## src/rtl/rhd_spi_slave_gen2.sv

```systemverilog
// RHD2000-family SPI slave emulator: command decoder, 18-entry register file and the chip's
// two-word result pipeline. Define RHD_SLAVE_ROM_EN to include the read-only ID registers 40-63.
module rhd_spi_slave_gen2 #(
    parameter int unsigned STARTING_SEED = 0,
    parameter int unsigned NUM_CHANNELS  = 64,
    parameter int unsigned CHIP_ID       = 1,
    parameter int unsigned SYNC_STAGES   = 2
) (
    input  logic        clk,
    input  logic        rstn,
    input  logic        SCLK,
    input  logic        MOSI,
    input  logic        CS,
    output logic        MISO,
    output logic [5:0]  channel_out,
    output logic        word_done,
    output logic        cmd_error,
    output logic [15:0] frame_cnt
);

    localparam logic [6:0]  NumCh  = 7'(NUM_CHANNELS);
    localparam logic [5:0]  LastCh = 6'(NUM_CHANNELS - 1);
    localparam logic [15:0] Seed   = 16'(STARTING_SEED);

    typedef enum logic [1:0] {StWaitCsHigh, StIdle, StShift, StCommit} state_e;

    logic [SYNC_STAGES-1:0] sclk_sync_q, mosi_sync_q, cs_sync_q;
    logic                   sclk_prev_q, cs_prev_q;
    logic                   sclk_s, mosi_s, cs_s;
    logic                   sclk_rise, sclk_fall, cs_rise;

    state_e      state_q, state_d;
    logic [4:0]  cnt_q, cnt_d;
    logic        bad_word, cmd_err_q;
    logic [15:0] shift_in_q, shift_out_q, resp0_q, resp1_q, frame_q;
    logic [5:0]  chan_q;
    logic [7:0]  regs_q [18];

    logic [5:0]  cmd_addr;
    logic [7:0]  cmd_data, rd_data, rom_data;
    logic [15:0] result;
    logic        ch_upd, frame_inc, frame_clr, reg_we;

    assign sclk_s    = sclk_sync_q[SYNC_STAGES-1];
    assign mosi_s    = mosi_sync_q[SYNC_STAGES-1];
    assign cs_s      = cs_sync_q[SYNC_STAGES-1];
    assign sclk_rise = sclk_s & ~sclk_prev_q;
    assign sclk_fall = ~sclk_s & sclk_prev_q;
    assign cs_rise   = cs_s & ~cs_prev_q;

    // CS resets low so a word already in progress is never mistaken for a fresh frame.
    always_ff @(posedge clk or negedge rstn) begin
        if (!rstn) begin
            sclk_sync_q <= '0;
            mosi_sync_q <= '0;
            cs_sync_q   <= '0;
            sclk_prev_q <= 1'b0;
            cs_prev_q   <= 1'b0;
        end else begin
            sclk_sync_q <= {sclk_sync_q[SYNC_STAGES-2:0], SCLK};
            mosi_sync_q <= {mosi_sync_q[SYNC_STAGES-2:0], MOSI};
            cs_sync_q   <= {cs_sync_q[SYNC_STAGES-2:0], CS};
            sclk_prev_q <= sclk_s;
            cs_prev_q   <= cs_s;
        end
    end

    // IDLE is only entered with CS high, so a low level there marks a new frame (even one
    // whose falling edge landed during COMMIT).
    always_comb begin
        state_d  = state_q;
        cnt_d    = cnt_q;
        bad_word = 1'b0;
        case (state_q)
            StWaitCsHigh: if (cs_s) state_d = StIdle;
            StIdle: begin
                if (!cs_s) begin
                    state_d = StShift;
                    cnt_d   = '0;
                end
            end
            StShift: begin
                if (sclk_rise && cnt_q != 5'd31) cnt_d = cnt_q + 5'd1;
                if (cs_rise) begin
                    if (cnt_d == 5'd16) begin
                        state_d = StCommit;
                    end else begin
                        state_d  = StIdle;
                        bad_word = 1'b1;
                    end
                end
            end
            StCommit: state_d = StIdle;
            default:  state_d = StWaitCsHigh;
        endcase
    end

    always_ff @(posedge clk or negedge rstn) begin
        if (!rstn) begin
            state_q   <= StWaitCsHigh;
            cnt_q     <= '0;
            cmd_err_q <= 1'b0;
        end else begin
            state_q   <= state_d;
            cnt_q     <= cnt_d;
            cmd_err_q <= bad_word;
        end
    end

`ifdef RHD_SLAVE_ROM_EN
    always_comb begin
        case (cmd_addr)
            6'd40:   rom_data = 8'h49;
            6'd41:   rom_data = 8'h4E;
            6'd42:   rom_data = 8'h54;
            6'd43:   rom_data = 8'h41;
            6'd44:   rom_data = 8'h4E;
            6'd60:   rom_data = 8'h01;
            6'd61:   rom_data = 8'h01;
            6'd62:   rom_data = 8'(NUM_CHANNELS);
            6'd63:   rom_data = 8'(CHIP_ID);
            default: rom_data = 8'h00;
        endcase
    end
`else
    assign rom_data = 8'h00;
`endif

    always_comb begin
        cmd_addr  = shift_in_q[13:8];
        cmd_data  = shift_in_q[7:0];
        result    = '0;
        ch_upd    = 1'b0;
        frame_inc = 1'b0;
        frame_clr = 1'b0;
        reg_we    = 1'b0;
        rd_data   = 8'h00;
        if (cmd_addr < 6'd18)       rd_data = regs_q[cmd_addr[4:0]];
        else if (cmd_addr >= 6'd40) rd_data = rom_data;
        case (shift_in_q[15:14])
            2'b00: begin
                if ({1'b0, cmd_addr} < NumCh) begin
                    result    = Seed + {10'd0, cmd_addr} + frame_q;
                    ch_upd    = 1'b1;
                    frame_inc = (cmd_addr == LastCh);
                end
            end
            2'b01:   frame_clr = (shift_in_q == 16'h6A00);
            2'b10: begin
                reg_we = (cmd_addr <= 6'd17);
                result = {8'hFF, cmd_data};
            end
            default: result = {8'h00, rd_data};
        endcase
    end

    always_ff @(posedge clk or negedge rstn) begin
        if (!rstn) begin
            shift_in_q  <= '0;
            shift_out_q <= '0;
            resp0_q     <= '0;
            resp1_q     <= '0;
            frame_q     <= '0;
            chan_q      <= '0;
            for (int i = 0; i < 18; i++) regs_q[i] <= '0;
        end else begin
            case (state_q)
                StIdle: if (!cs_s) shift_out_q <= resp1_q;
                StShift: begin
                    if (sclk_rise) shift_in_q <= {shift_in_q[14:0], mosi_s};
                    if (sclk_fall) shift_out_q <= {shift_out_q[14:0], 1'b0};
                end
                StCommit: begin
                    resp1_q <= resp0_q;
                    resp0_q <= result;
                    if (ch_upd)    chan_q <= cmd_addr;
                    if (frame_inc) frame_q <= frame_q + 16'd1;
                    if (frame_clr) frame_q <= '0;
                    if (reg_we)    regs_q[cmd_addr[4:0]] <= cmd_data;
                end
                default: ;
            endcase
        end
    end

    assign MISO        = (state_q == StShift) ? shift_out_q[15] : 1'b0;
    assign channel_out = chan_q;
    assign word_done   = (state_q == StCommit);
    assign cmd_error   = cmd_err_q;
    assign frame_cnt   = frame_q;

endmodule
```

## config.mk

```make
export PLATFORM = asap7
export DESIGN_NAME = rhd_spi_slave_gen2
export DESIGN_NICKNAME = d
export VERILOG_FILES = /design/src/rtl/rhd_spi_slave_gen2.sv
export SDC_FILE = /design/constraint.sdc
export NUM_CORES = 1
export LEC_CHECK = 0
export ABC_CLOCK_PERIOD_IN_PS = 790
export BUFFER_PORTS_ARGS = -buffer_cell BUFx4_ASAP7_75t_R
export CORE_MARGIN = 1.5
export CORE_UTILIZATION = 39
export CORNER = WC
export CTS_BUF_LIST = BUFx8_ASAP7_75t_R BUFx16f_ASAP7_75t_R
export DETAILED_ROUTE_END_ITERATION = 10
export PLACE_DENSITY = 0.55
export SLEW_MARGIN = 15
export SYNTH_ARGS = -nofsm -noshare
export SYNTH_HDL_FRONTEND = slang
export SYNTH_SLANG_ARGS = --single-unit
```

## constraint.sdc

```tcl
# times in ps, capacitances in fF
create_clock -name clk -period 790 [get_ports clk]
set_input_delay 79 -clock clk [delete_from_list [all_inputs] [get_ports clk]]
set_output_delay 79 -clock clk [all_outputs]
set_load 1 [all_outputs]
```

==> results of run 1 <==
power by group:
| part | switching (mW) | internal, mW |
|---|---|---|
| Sequential | 0.0625 | 0.333 |
| Clock | 0.108 | 0.113 |
| Combinational | 0.277 | 0.212 |
| Total | 0.447 | 0.658 |
synthesized netlist by cell type, drive strengths merged:
cell,instances,share of area
AOI21,137,0.081
OR3,56,0.025
AO22,1,0.00067
FA,1,0.0010
AND4,8,0.0041
NAND2,144,0.065
BUF,110,0.044
OR4,14,0.0073
OA21,72,0.037
OA221,1,0.0012
MAJ,2,0.0013
AO211,1,0.0012
XNOR2,12,0.010
XOR2,4,0.0033
OAI21,22,0.013
AO32,1,0.00059
OA222,1,0.00089
DFFASRHQN,246,0.47
TIEHI,1,0.00022
INV,145,0.032
OA22,3,0.0022
OR5,3,0.0018
AOI211,3,0.0027
AND5,9,0.0089
OAI22,5,0.0037
AND3,143,0.063
OR2,10,0.0044
AO33,3,0.0022
NAND3,1,0.00081
AOI22,2,0.0015
AND2,35,0.016
NOR2,10,0.0044
OA211,89,0.053
AO31,3,0.0036
AO21,54,0.024
NOR3,1,0.00081
AO221,7,0.0052
worst max-delay path by stage:
stage,from,end,slack [ps]
4_1_cts,shift_in_q[15],regs_q[54],161
6_report,shift_in_q[15],regs_q[54],150
3_5_place_dp,shift_in_q[15],regs_q[53],169
2_1_floorplan,shift_in_q[8],resp0_q[14],192
5_1_grt,shift_in_q[15],regs_q[53],130
3_3_place_gp,state_q[0],regs_q[54],180
per-stage QoR:
step | worst slack [ps] | utilization | instance area, µm²
global route | 130 | 0.436 | 217
global placement | 180 | 0.422 | 210
floorplan | 192 | - | 208
CTS | 161 | 0.436 | 217
detailed placement | 169 | 0.422 | 210
finish | 150 | 0.436 | 217
registers in the layout, indices dropped and copies added (netlist names):
| register | cells |
|---|---|
| channel_out | 6 |
| resp0_q | 16 |
| regs_q | 144 |
| cs_prev_q | 1 |
| cmd_error | 1 |
| sclk_prev_q | 1 |
| shift_out_q | 16 |
| cs_sync_q | 2 |
| state_q | 2 |
| shift_in_q | 16 |
| cnt_q | 5 |
| sclk_sync_q | 2 |
| frame_cnt | 16 |
| mosi_sync_q | 2 |
| resp1_q | 16 |
per-layer routing:
layer	track usage	wire, µm
M6	0	0
M5	0.00965	66
M4	0.0137	314
M3	0.169	2260
M2	0.209	1850
M7	0	0
cell type report:
| class | instances | area [µm²] |
|---|---|---|
| clock buffer | 18 | 5.19 |
| timing repair buffer | 75 | 6.66 |
| fill | 2612 | 281 |
| tie | 246 | 10.8 |
| multi-input combinational | 858 | 88.7 |
| inverter | 145 | 6.42 |
| sequential | 246 | 93.3 |
| clock inverter | 11 | 1.04 |
| tap | 164 | 4.78 |
what timing repair did:
item                                   in CTS  in global routing
endpoints found under the hold margin      75                  0
hold buffers                                9                  0
setup endpoints to repair                   0                  0
logic make-up (layout without fill, tap and decap cells):
group	Yosys count	after routing	share of synthesized area
buffers and inverters	255	249	0.0760
and+or+nand+nor	434	434	0.201
AOI/OAI and AO/OA	405	405	0.234
other	1	246	0.000222
adders and majority gates	3	3	0.00237
DFF	246	246	0.473
xor gates and xnor gates	16	16	0.0132
worst max-delay path, stage by stage (launching register included):
cell	delay, ps
DFFASRHQNx1	122
INVx1	61
AND3x1	107
AND5x2	122
BUFx2	83
NAND2x1	66
OA21x2	56
==> summary.md, run 1 <==
| Metric | Value |
|---|---|
| Outcome | complete, no violations |
| Post-CTS setup repair buffer count | 0 |
| Post_cts resized | 0 |
| Max-slew violation count | 0 |
| Vias/cell | 7.63 |
| Crit. End Element | register |
| Largest net degree at the start of global routing | 80 |
| Drt drc | 0 |
| Congestion Overflow GR | 0 |
| Crit path arrival time | 746 ps |
| Worst-path clk slew | 23 ps |
| CP required | 896 ps |
| Mapped Area | 197 µm² |
| Clock Sinks | 246 |
| Clock Tree Buf Depth | 3 |
| Post-DP HPWL | 2930 µm |
| Post-synthesis sequential area ratio | 0.473 |
| Initial DRC count | 294 |
| CTS tree | built |
| Max Cap Viol | 0 |
| Reg2Reg Launch Point | shift_in_q[15] |
| Register-to-Register Path Depth | 6 |
| Routability congestion estimate from global placement | 0.543 |
| Worst hold path type | primary input to async pin |
| WHS | 15.1 ps |
| Final Hold Vio Count | 0 |
| Ys Warns | 1 |
| Initial Util | 0.396 |
| GRT Total Usage | 0.0824 |
| Die area | 649 µm² |
| Finished Layout Cells | 1763 |
| Layout area overhead | 10.1% |
| First-pass GRT wire length | 6840 µm |
| Most frequent cells in the layout | DFFASRHQNx1 (246), TIEHIx1 (246), INVx1 (146) |
| Port Buffers | 29 |
| Worst-path fanout max | 19 |
| R2R Setup Slk | 150 ps |
| R2r endpoint | regs_q[54] |
| WS Path Type | register to register |
| Worst-Skew Late Latency | 121 ps |
| Vias | 13449 |
| Period utilization | 0.810 |
| Vias in the first global route | 11724 |
| Die H | 25.5 µm |
| Pwr Total | 1.11 mW |
| RSZ-0062 raised after global routing | false |
| Core region area | 497 µm² |
| Worst Skew | 12.2 ps |
| Leakage | 2280 nW |
| Measured slew at the worst slew-check pin | 266 ps |
| # H-tree levels | 1 |
| Fin nets | 1595 |
| Number of synthesized register bits | 246 |
| Mapped Cells | 1360 |
| Ant diodes | 0 |
| Mean Syn Cell Area | 0.145 µm² |
| Routed WL | 4490 µm |
| Pwr/cell area | 5110 nW/µm² |
| WL/cell | 2.55 µm |
| Post-route antenna net violation count | 0 |
| Final setup viols | 0 |
| Fmax | 1560 MHz |
| Max VDD drop | 1.82 mV |
| Die X | 25.5 µm |
| CTS buffer count | 17 |
| Pre-antenna DRT Iters | 4 |
| Worst rel slew slack | 0.169 |
| Num rows | 82 |
| Root Buffer | BUFx8 |
| Setup crit start kind | register |
| Distinct cell type count after synthesis | 46 |
| Min Tclk post-route | 640 ps |
| Top-Level Pins | 30 |
| Final TNS setup | 0 ps |
| Share of cells above drive strength 1 | 0.216 |
| DP Cell Count | 1725 |
(Power assumes the default switching activity.)
==> run 2, diff against run 1 <==
--- a/config.mk
+++ b/config.mk
@@ -5,7 +5,7 @@
 export SDC_FILE = /design/constraint.sdc
 export NUM_CORES = 1
 export LEC_CHECK = 0
-export ABC_CLOCK_PERIOD_IN_PS = 790
+export ABC_CLOCK_PERIOD_IN_PS = 640
 export BUFFER_PORTS_ARGS = -buffer_cell BUFx4_ASAP7_75t_R
 export CORE_MARGIN = 1.5
 export CORE_UTILIZATION = 39
==> constraint.sdc (replaced) <==
# times in ps, capacitances in fF
create_clock -name clk -period 640 [get_ports clk]
set_input_delay 64 -clock clk [delete_from_list [all_inputs] [get_ports clk]]
set_output_delay 64 -clock clk [all_outputs]
set_load 1 [all_outputs]
==> run 2 against run 1 <==
Non-clock buffer count grew 17. Power is 23% higher. Utilization is 0.28 points higher. Cell area increased by 0.65%. Largest cell class unchanged. Largest power group unchanged. Highest routed layer is now M6.
==> summary.md, run 2 (same netlist as run 1, synthesis figures left out) <==
| Metric | Value |
|---|---|
| Leakage | 2320 nW (+1.7%) |
| Largest register FFs | 144 (unchanged) |
| Period utilization | 0.950 (+0.140) |
| First-pass GRT wire length | 6870 µm (+0.42%) |
| Final TNS setup | 0 ps (unchanged) |
| Vias in the first global route | 11894 (+1.5%) |
| Root Buffer | BUFx8 |
| Initial DRC count | 340 (+16%) |
| Num rows | 82 (unchanged) |
| Vias | 13591 (+1.1%) |
| Congestion Overflow GR | 0 (unchanged) |
| Fmax | 1650 MHz (+5.3%) |
| Vias/cell | 7.64 (+0.15%) |
| Outcome | complete, no violations |
| Hold Crit Start | SCLK |
| Fin nets | 1611 (+1.0%) |
| Clock Sinks | 246 (unchanged) |
| Initial Util | 0.396 (unchanged) |
| DP Cell Count | 1742 (+0.99%) |
| M4 WL | 286 µm (-8.9%) |
| Clock Tree Buf Depth | 3 (unchanged) |
| Final setup viols | 0 (unchanged) |
| CTS buffer count | 16 (-1) |
| Worst-Skew Late Latency | 122 ps (about the same) |
| Post-route antenna net violation count | 0 (unchanged) |
| GRT Total Usage | 0.0821 (-0.000360) |
| Slack of the critical path | 32.3 ps (-118 ps) |
| Top-Level Pins | 30 (unchanged) |
| Drt drc | 0 (unchanged) |
| Measured slew at the worst slew-check pin | 233 ps (-32.4 ps) |
| Final Hold Vio Count | 0 (unchanged) |
| Die X | 25.5 µm (unchanged) |
| Pre-antenna DRT Iters | 4 (unchanged) |
| RSZ-0062 raised after global routing | false |
| Finished Layout Cells | 1779 (+0.91%) |
| Layout area overhead | 10.8% |
| Setup crit start kind | register |
| Worst Skew | 11.2 ps (-0.988 ps) |
| Ant diodes | 0 (unchanged) |
| Worst hold path type | primary input to register |
| Routed WL | 4460 µm (-0.58%) |
| Routed wl M3 | 2330 µm (+3.0%) |
| Min Tclk post-route | 608 ps (-32.0 ps) |
| # H-tree levels | 1 (unchanged) |
| DP Worst Slack | 42.2 ps (-127 ps) |
| Worst rel slew slack | 0.271 (+0.101) |
| Max VDD drop | 2.23 mV (+22%) |
| Worst-path clk slew | 23 ps (about the same) |
| Crit path arrival time | 718 ps (-28 ps) |
| WL M2 | 1780 µm (-3.7%) |
| Worst-path fanout max | 56 (+37) |
| Share of cells above drive strength 1 | 0.224 (+0.00839) |
| Die area | 649 µm² (unchanged) |
| Routability congestion estimate from global placement | 0.561 (+3.2%) |
| Critical path origin | shift_in_q[9] |
| Largest net degree at the start of global routing | 87 (+8.8%) |
| Reg2Reg Launch Point | shift_in_q[9] |
| Max-slew violation count | 0 (unchanged) |
| Largest Register | regs_q |
| CP required | 750 ps (-146 ps) |
| Core region area | 497 µm² (unchanged) |
| WL/cell | 2.51 µm (-1.5%) |
| Die H | 25.5 µm (unchanged) |
| Most frequent cells in the layout | DFFASRHQNx1 (246), TIEHIx1 (246), INVx1 (145) |
| WS Path Type | register to register |
| Crit. End Element | register |
| Port Buffers | 29 (unchanged) |
| Pwr/cell area | 6260 nW/µm² (+23%) |
| Max Cap Viol | 0 (unchanged) |
| Post-DP HPWL | 3000 µm (+2.2%) |
| CTS tree | built |
==> run 2: changes by cell type in the layout (fill, tap and decap cells not counted), sizes merged <==
cell / delta
BUF: +19
INV: -2
CKINVDC: -1
==> run 2: layout make-up <==
type / count / area, µm²
inverters: 145 / 6.42
well taps: 164 / 4.78
fillers: 2553 / 279
flip-flops and latches: 246 / 93.3
tie cells: 246 / 10.8
repair buffers: 92 / 8.28
clock buffers: 20 / 5.54
multi-input cells: 858 / 88.7
clock inverters: 8 / 0.481
==> run 2: worst max-delay path, cell delays in order (launching register included) <==
cell         delay (ps)
DFFASRHQNx1         136
BUFx5                78
BUFx6f               73
NAND2x1              24
OA211x2              56
OR3x1                48
AO33x2               69
OR4x1                62
OA21x2               39
==> run 2: metrics by stage <==
stage	util	area [µm²]	power, mW	hold slack, ps
floorplan	-	208	0.992	35.8
detailed placement	0.425	211	1.10	68.6
finish	0.439	218	1.37	7.55
global route	0.439	218	1.42	0.298
global placement	0.425	211	1.10	68.1
CTS	0.439	218	1.37	2.05
==> run 2: final timing paths <==
| kind | end | slack [ps] | cells past startpoint |
|---|---|---|---|
| max | resp0_q[6] | 32 | 8 |
| min | sclk_sync_q[0] | 8 | 3 |
| max reg2reg | resp0_q[6] | 32 | 8 |
| min reg2reg | sclk_sync_q[1] | 60 | 1 |
| max in group asynchronous | frame_cnt[12] | 538 | 3 |
| min in group asynchronous | shift_out_q[12] | 14 | 3 |
==> run 2: repair_timing <==
action,in CTS,in global routing
hold endpoints to repair,89,1
setup buffers,0,0
setup endpoints to repair,0,0
hold buffers,8,1
==> run 2: routing by layer <==
layer | track usage | vias to the layer above | share of wire
M7 | 0 | - | 0
M3 | 0.175 | 592 | 0.52
M2 | 0.200 | 8049 | 0.40
M4 | 0.0129 | 53 | 0.064
M6 | 0 | 0 | 0.00067
M5 | 0.00984 | 2 | 0.015
M1 | - | 4895 | -
==> run 2: report_power, final <==
part / internal, mW / switching, mW
clock: 0.144 / 0.126
combinational: 0.264 / 0.343
sequential: 0.411 / 0.0755
total: 0.820 / 0.545
==> run 3, diff against run 2 <==
--- a/config.mk
+++ b/config.mk
@@ -13,6 +13,8 @@
 export CTS_BUF_LIST = BUFx8_ASAP7_75t_R BUFx16f_ASAP7_75t_R
 export DETAILED_ROUTE_END_ITERATION = 10
 export PLACE_DENSITY = 0.55
+export REMOVE_ABC_BUFFERS = 1
+export SKIP_CTS_REPAIR_TIMING = 1
 export SLEW_MARGIN = 15
 export SYNTH_ARGS = -nofsm -noshare
 export SYNTH_HDL_FRONTEND = slang
==> run 3 against run 2 <==
Utilization grew 0.44 points. Sequential power barely moved. Register-to-register slack improved by 19 ps. Largest cell class unchanged.
==> summary.md, run 3 (same netlist as run 1, synthesis figures left out) <==
| Metric | Value |
|---|---|
| Outcome | complete, no violations |
| Crit. End Element | register |
| DP Area | 212 µm² (+0.23%) |
| CTS tree | built |
| Die area | 649 µm² (unchanged) |
| M4 Use GR | 0.0123 (-0.000655) |
| Worst Skew | 13.9 ps (+2.65 ps) |
| Setup crit start kind | register |
| Num rows | 82 (unchanged) |
| Max-slew violation count | 0 (unchanged) |
| Congestion Overflow GR | 0 (unchanged) |
| M4 WL | 274 µm (-4.2%) |
| Most frequent cells in the layout | DFFASRHQNx1 (246), TIEHIx1 (246), AND3x1 (143) |
| Die H | 25.5 µm (unchanged) |
| Pwr/cell area | 6260 nW/µm² (about the same) |
| Clock Tree Buf Depth | 3 (unchanged) |
| Top cell family by delay on the critical path | buffers and inverters |
| Routability congestion estimate from global placement | 0.548 (-2.3%) |
| Clock Sinks | 246 (unchanged) |
| WL/cell | 2.51 µm (+0.14%) |
| Port Buffers | 29 (unchanged) |
| Slowest cell on crit path | BUFx3 |
| Max VDD drop | 2.56 mV (+15%) |
| WS Path Type | register to register |
| Fin area | 220 µm² (+1.0%) |
| Worst-path clk slew | 23 ps (about the same) |
| Routed wl M3 | 2310 µm (-0.77%) |
| Routed WL | 4500 µm (+0.87%) |
| Crit path cell chain | BUFx6f, BUFx3, NAND2x1, OA211x2, OR3x1, AO33x2, OR4x1, OA21x2 |
| Finished Layout Cells | 1792 (+0.73%) |
| WL M2 | 1840 µm (+3.7%) |
| GRT M2 Usage | 0.203 (+0.00322) |
| FILL cells | 2532 (-0.82%) |
| RSZ-0062 raised after global routing | false |
| Worst hold path type | primary input to async pin |
| Final core occ | 0.443 (+0.00440) |
| WHS | 17.0 ps (+9.44 ps) |
| Measured slew at the worst slew-check pin | 210 ps (-23.3 ps) |
| Post-route antenna net violation count | 0 (unchanged) |
| Layout area overhead | 11.9% |
| Crit path arrival time | 697 ps (-21 ps) |
| Worst rel slew slack | 0.344 (+0.0727) |
| Fin nets | 1623 (+0.74%) |
| Grt peak-use layer | M2 |
| Max Cap Viol | 0 (unchanged) |
| Leakage | 2360 nW (+1.8%) |
| Register-to-Register Path Depth | 8 (unchanged) |
| Core region area | 497 µm² (unchanged) |
| Vias in the first global route | 11755 (-1.2%) |
| Slack of the critical path | 51.5 ps (+19.2 ps) |
| DP Worst Slack | 72.6 ps (+30.4 ps) |
| Ant diodes | 0 (unchanged) |
| Drt drc | 0 (unchanged) |
| Share of cells above drive strength 1 | 0.232 (+0.00804) |
| Pwr Total | 1.38 mW (+1.1%) |
| Largest net degree at the start of global routing | 92 (+5.7%) |
| Min Tclk post-route | 589 ps (-19.2 ps) |
| Root Buffer | BUFx8 |
| Final TNS setup | 0 ps (unchanged) |
| Vias/cell | 7.54 (-1.3%) |
| Largest register FFs | 144 (unchanged) |
| Initial DRC count | 369 (+8.5%) |
| Top-Level Pins | 30 (unchanged) |
| Final setup viols | 0 (unchanged) |
| Pre-antenna DRT Iters | 4 (unchanged) |
| GRT Total Usage | 0.0823 (+0.000218) |
| Final Hold Vio Count | 0 (unchanged) |
| CP peak stage delay | 102 ps (-34 ps) |
| Die X | 25.5 µm (unchanged) |
| Post-DP HPWL | 2950 µm (-1.7%) |
| Critical path origin | shift_in_q[9] |
| M3 GRT Util | 0.174 (-0.000962) |
| Worst-path fanout max | 35 (-38%) |
| Period utilization | 0.920 (-0.0300) |
| Worst path depth | 8 (unchanged) |
| Largest Register | regs_q |
| CP required | 749 ps (-2 ps) |
| Vias | 13512 (-0.58%) |
| First-pass GRT wire length | 6870 µm (about the same) |
| DP Cell Count | 1749 (+0.40%) |
| Worst Path Buf+Inv | 2 (unchanged) |
| Fmax | 1700 MHz (+3.3%) |
| Worst-Skew Late Latency | 127 ps (+6 ps) |
| Reg2Reg Launch Point | shift_in_q[9] |
| CTS buffer count | 17 (+1) |
| # H-tree levels | 1 (unchanged) |
| Initial Util | 0.396 (unchanged) |
-- run 3: cell count changes in the layout (fill, tap and decap cells not counted) --
cell / previous run / this run
BUFx6f: 1 / 4
INVx8: 0 / 2
BUFx3: 7 / 6
INVx5: 0 / 1
BUFx24: 0 / 2
INVx1: 145 / 142
BUFx2: 46 / 58
BUFx5: 8 / 3
INVx2: 4 / 3
CKINVDCx5p33: 0 / 1
INVx3: 2 / 4
-- run 3: worst min-delay path, delay by kind of cell --
family	cells	cell delay, ps
buf+inv	4	113
-- run 3: cell type report --
cell class / instances / area [µm²] / share of cell area
tie cells: 246 / 10.8 / 0.0488
multi-input cells: 858 / 88.7 / 0.403
inverters: 145 / 6.42 / 0.0291
clock buffers: 20 / 5.54 / 0.0251
well taps: 164 / 4.78 / 0.0217
clock inverters: 10 / 1.15 / 0.00522
repair buffers: 103 / 9.80 / 0.0444
flip-flops and latches: 246 / 93.3 / 0.423
-- run 3: report_power, final --
part | internal, mW | switching, mW
clock network | 0.149 | 0.136
logic | 0.265 | 0.345
registers | 0.411 | 0.0726
-- run 3: final timing paths --
path	end	slack, ps
setup / recovery	resp0_q[3]	51
hold / removal	regs_q[13]	17
setup reg to reg	resp0_q[3]	51
hold reg to reg	cs_sync_q[1]	65
max in group asynchronous	regs_q[137]	526
min in group clk	mosi_sync_q[0]	28
-- run 3: per-layer routing --
metal	vias to the layer above	share of wire
M6	0	0
M7	-	0
M3	568	0.51
M2	7978	0.41
M1	4921	-
M4	45	0.061
M5	0	0.016
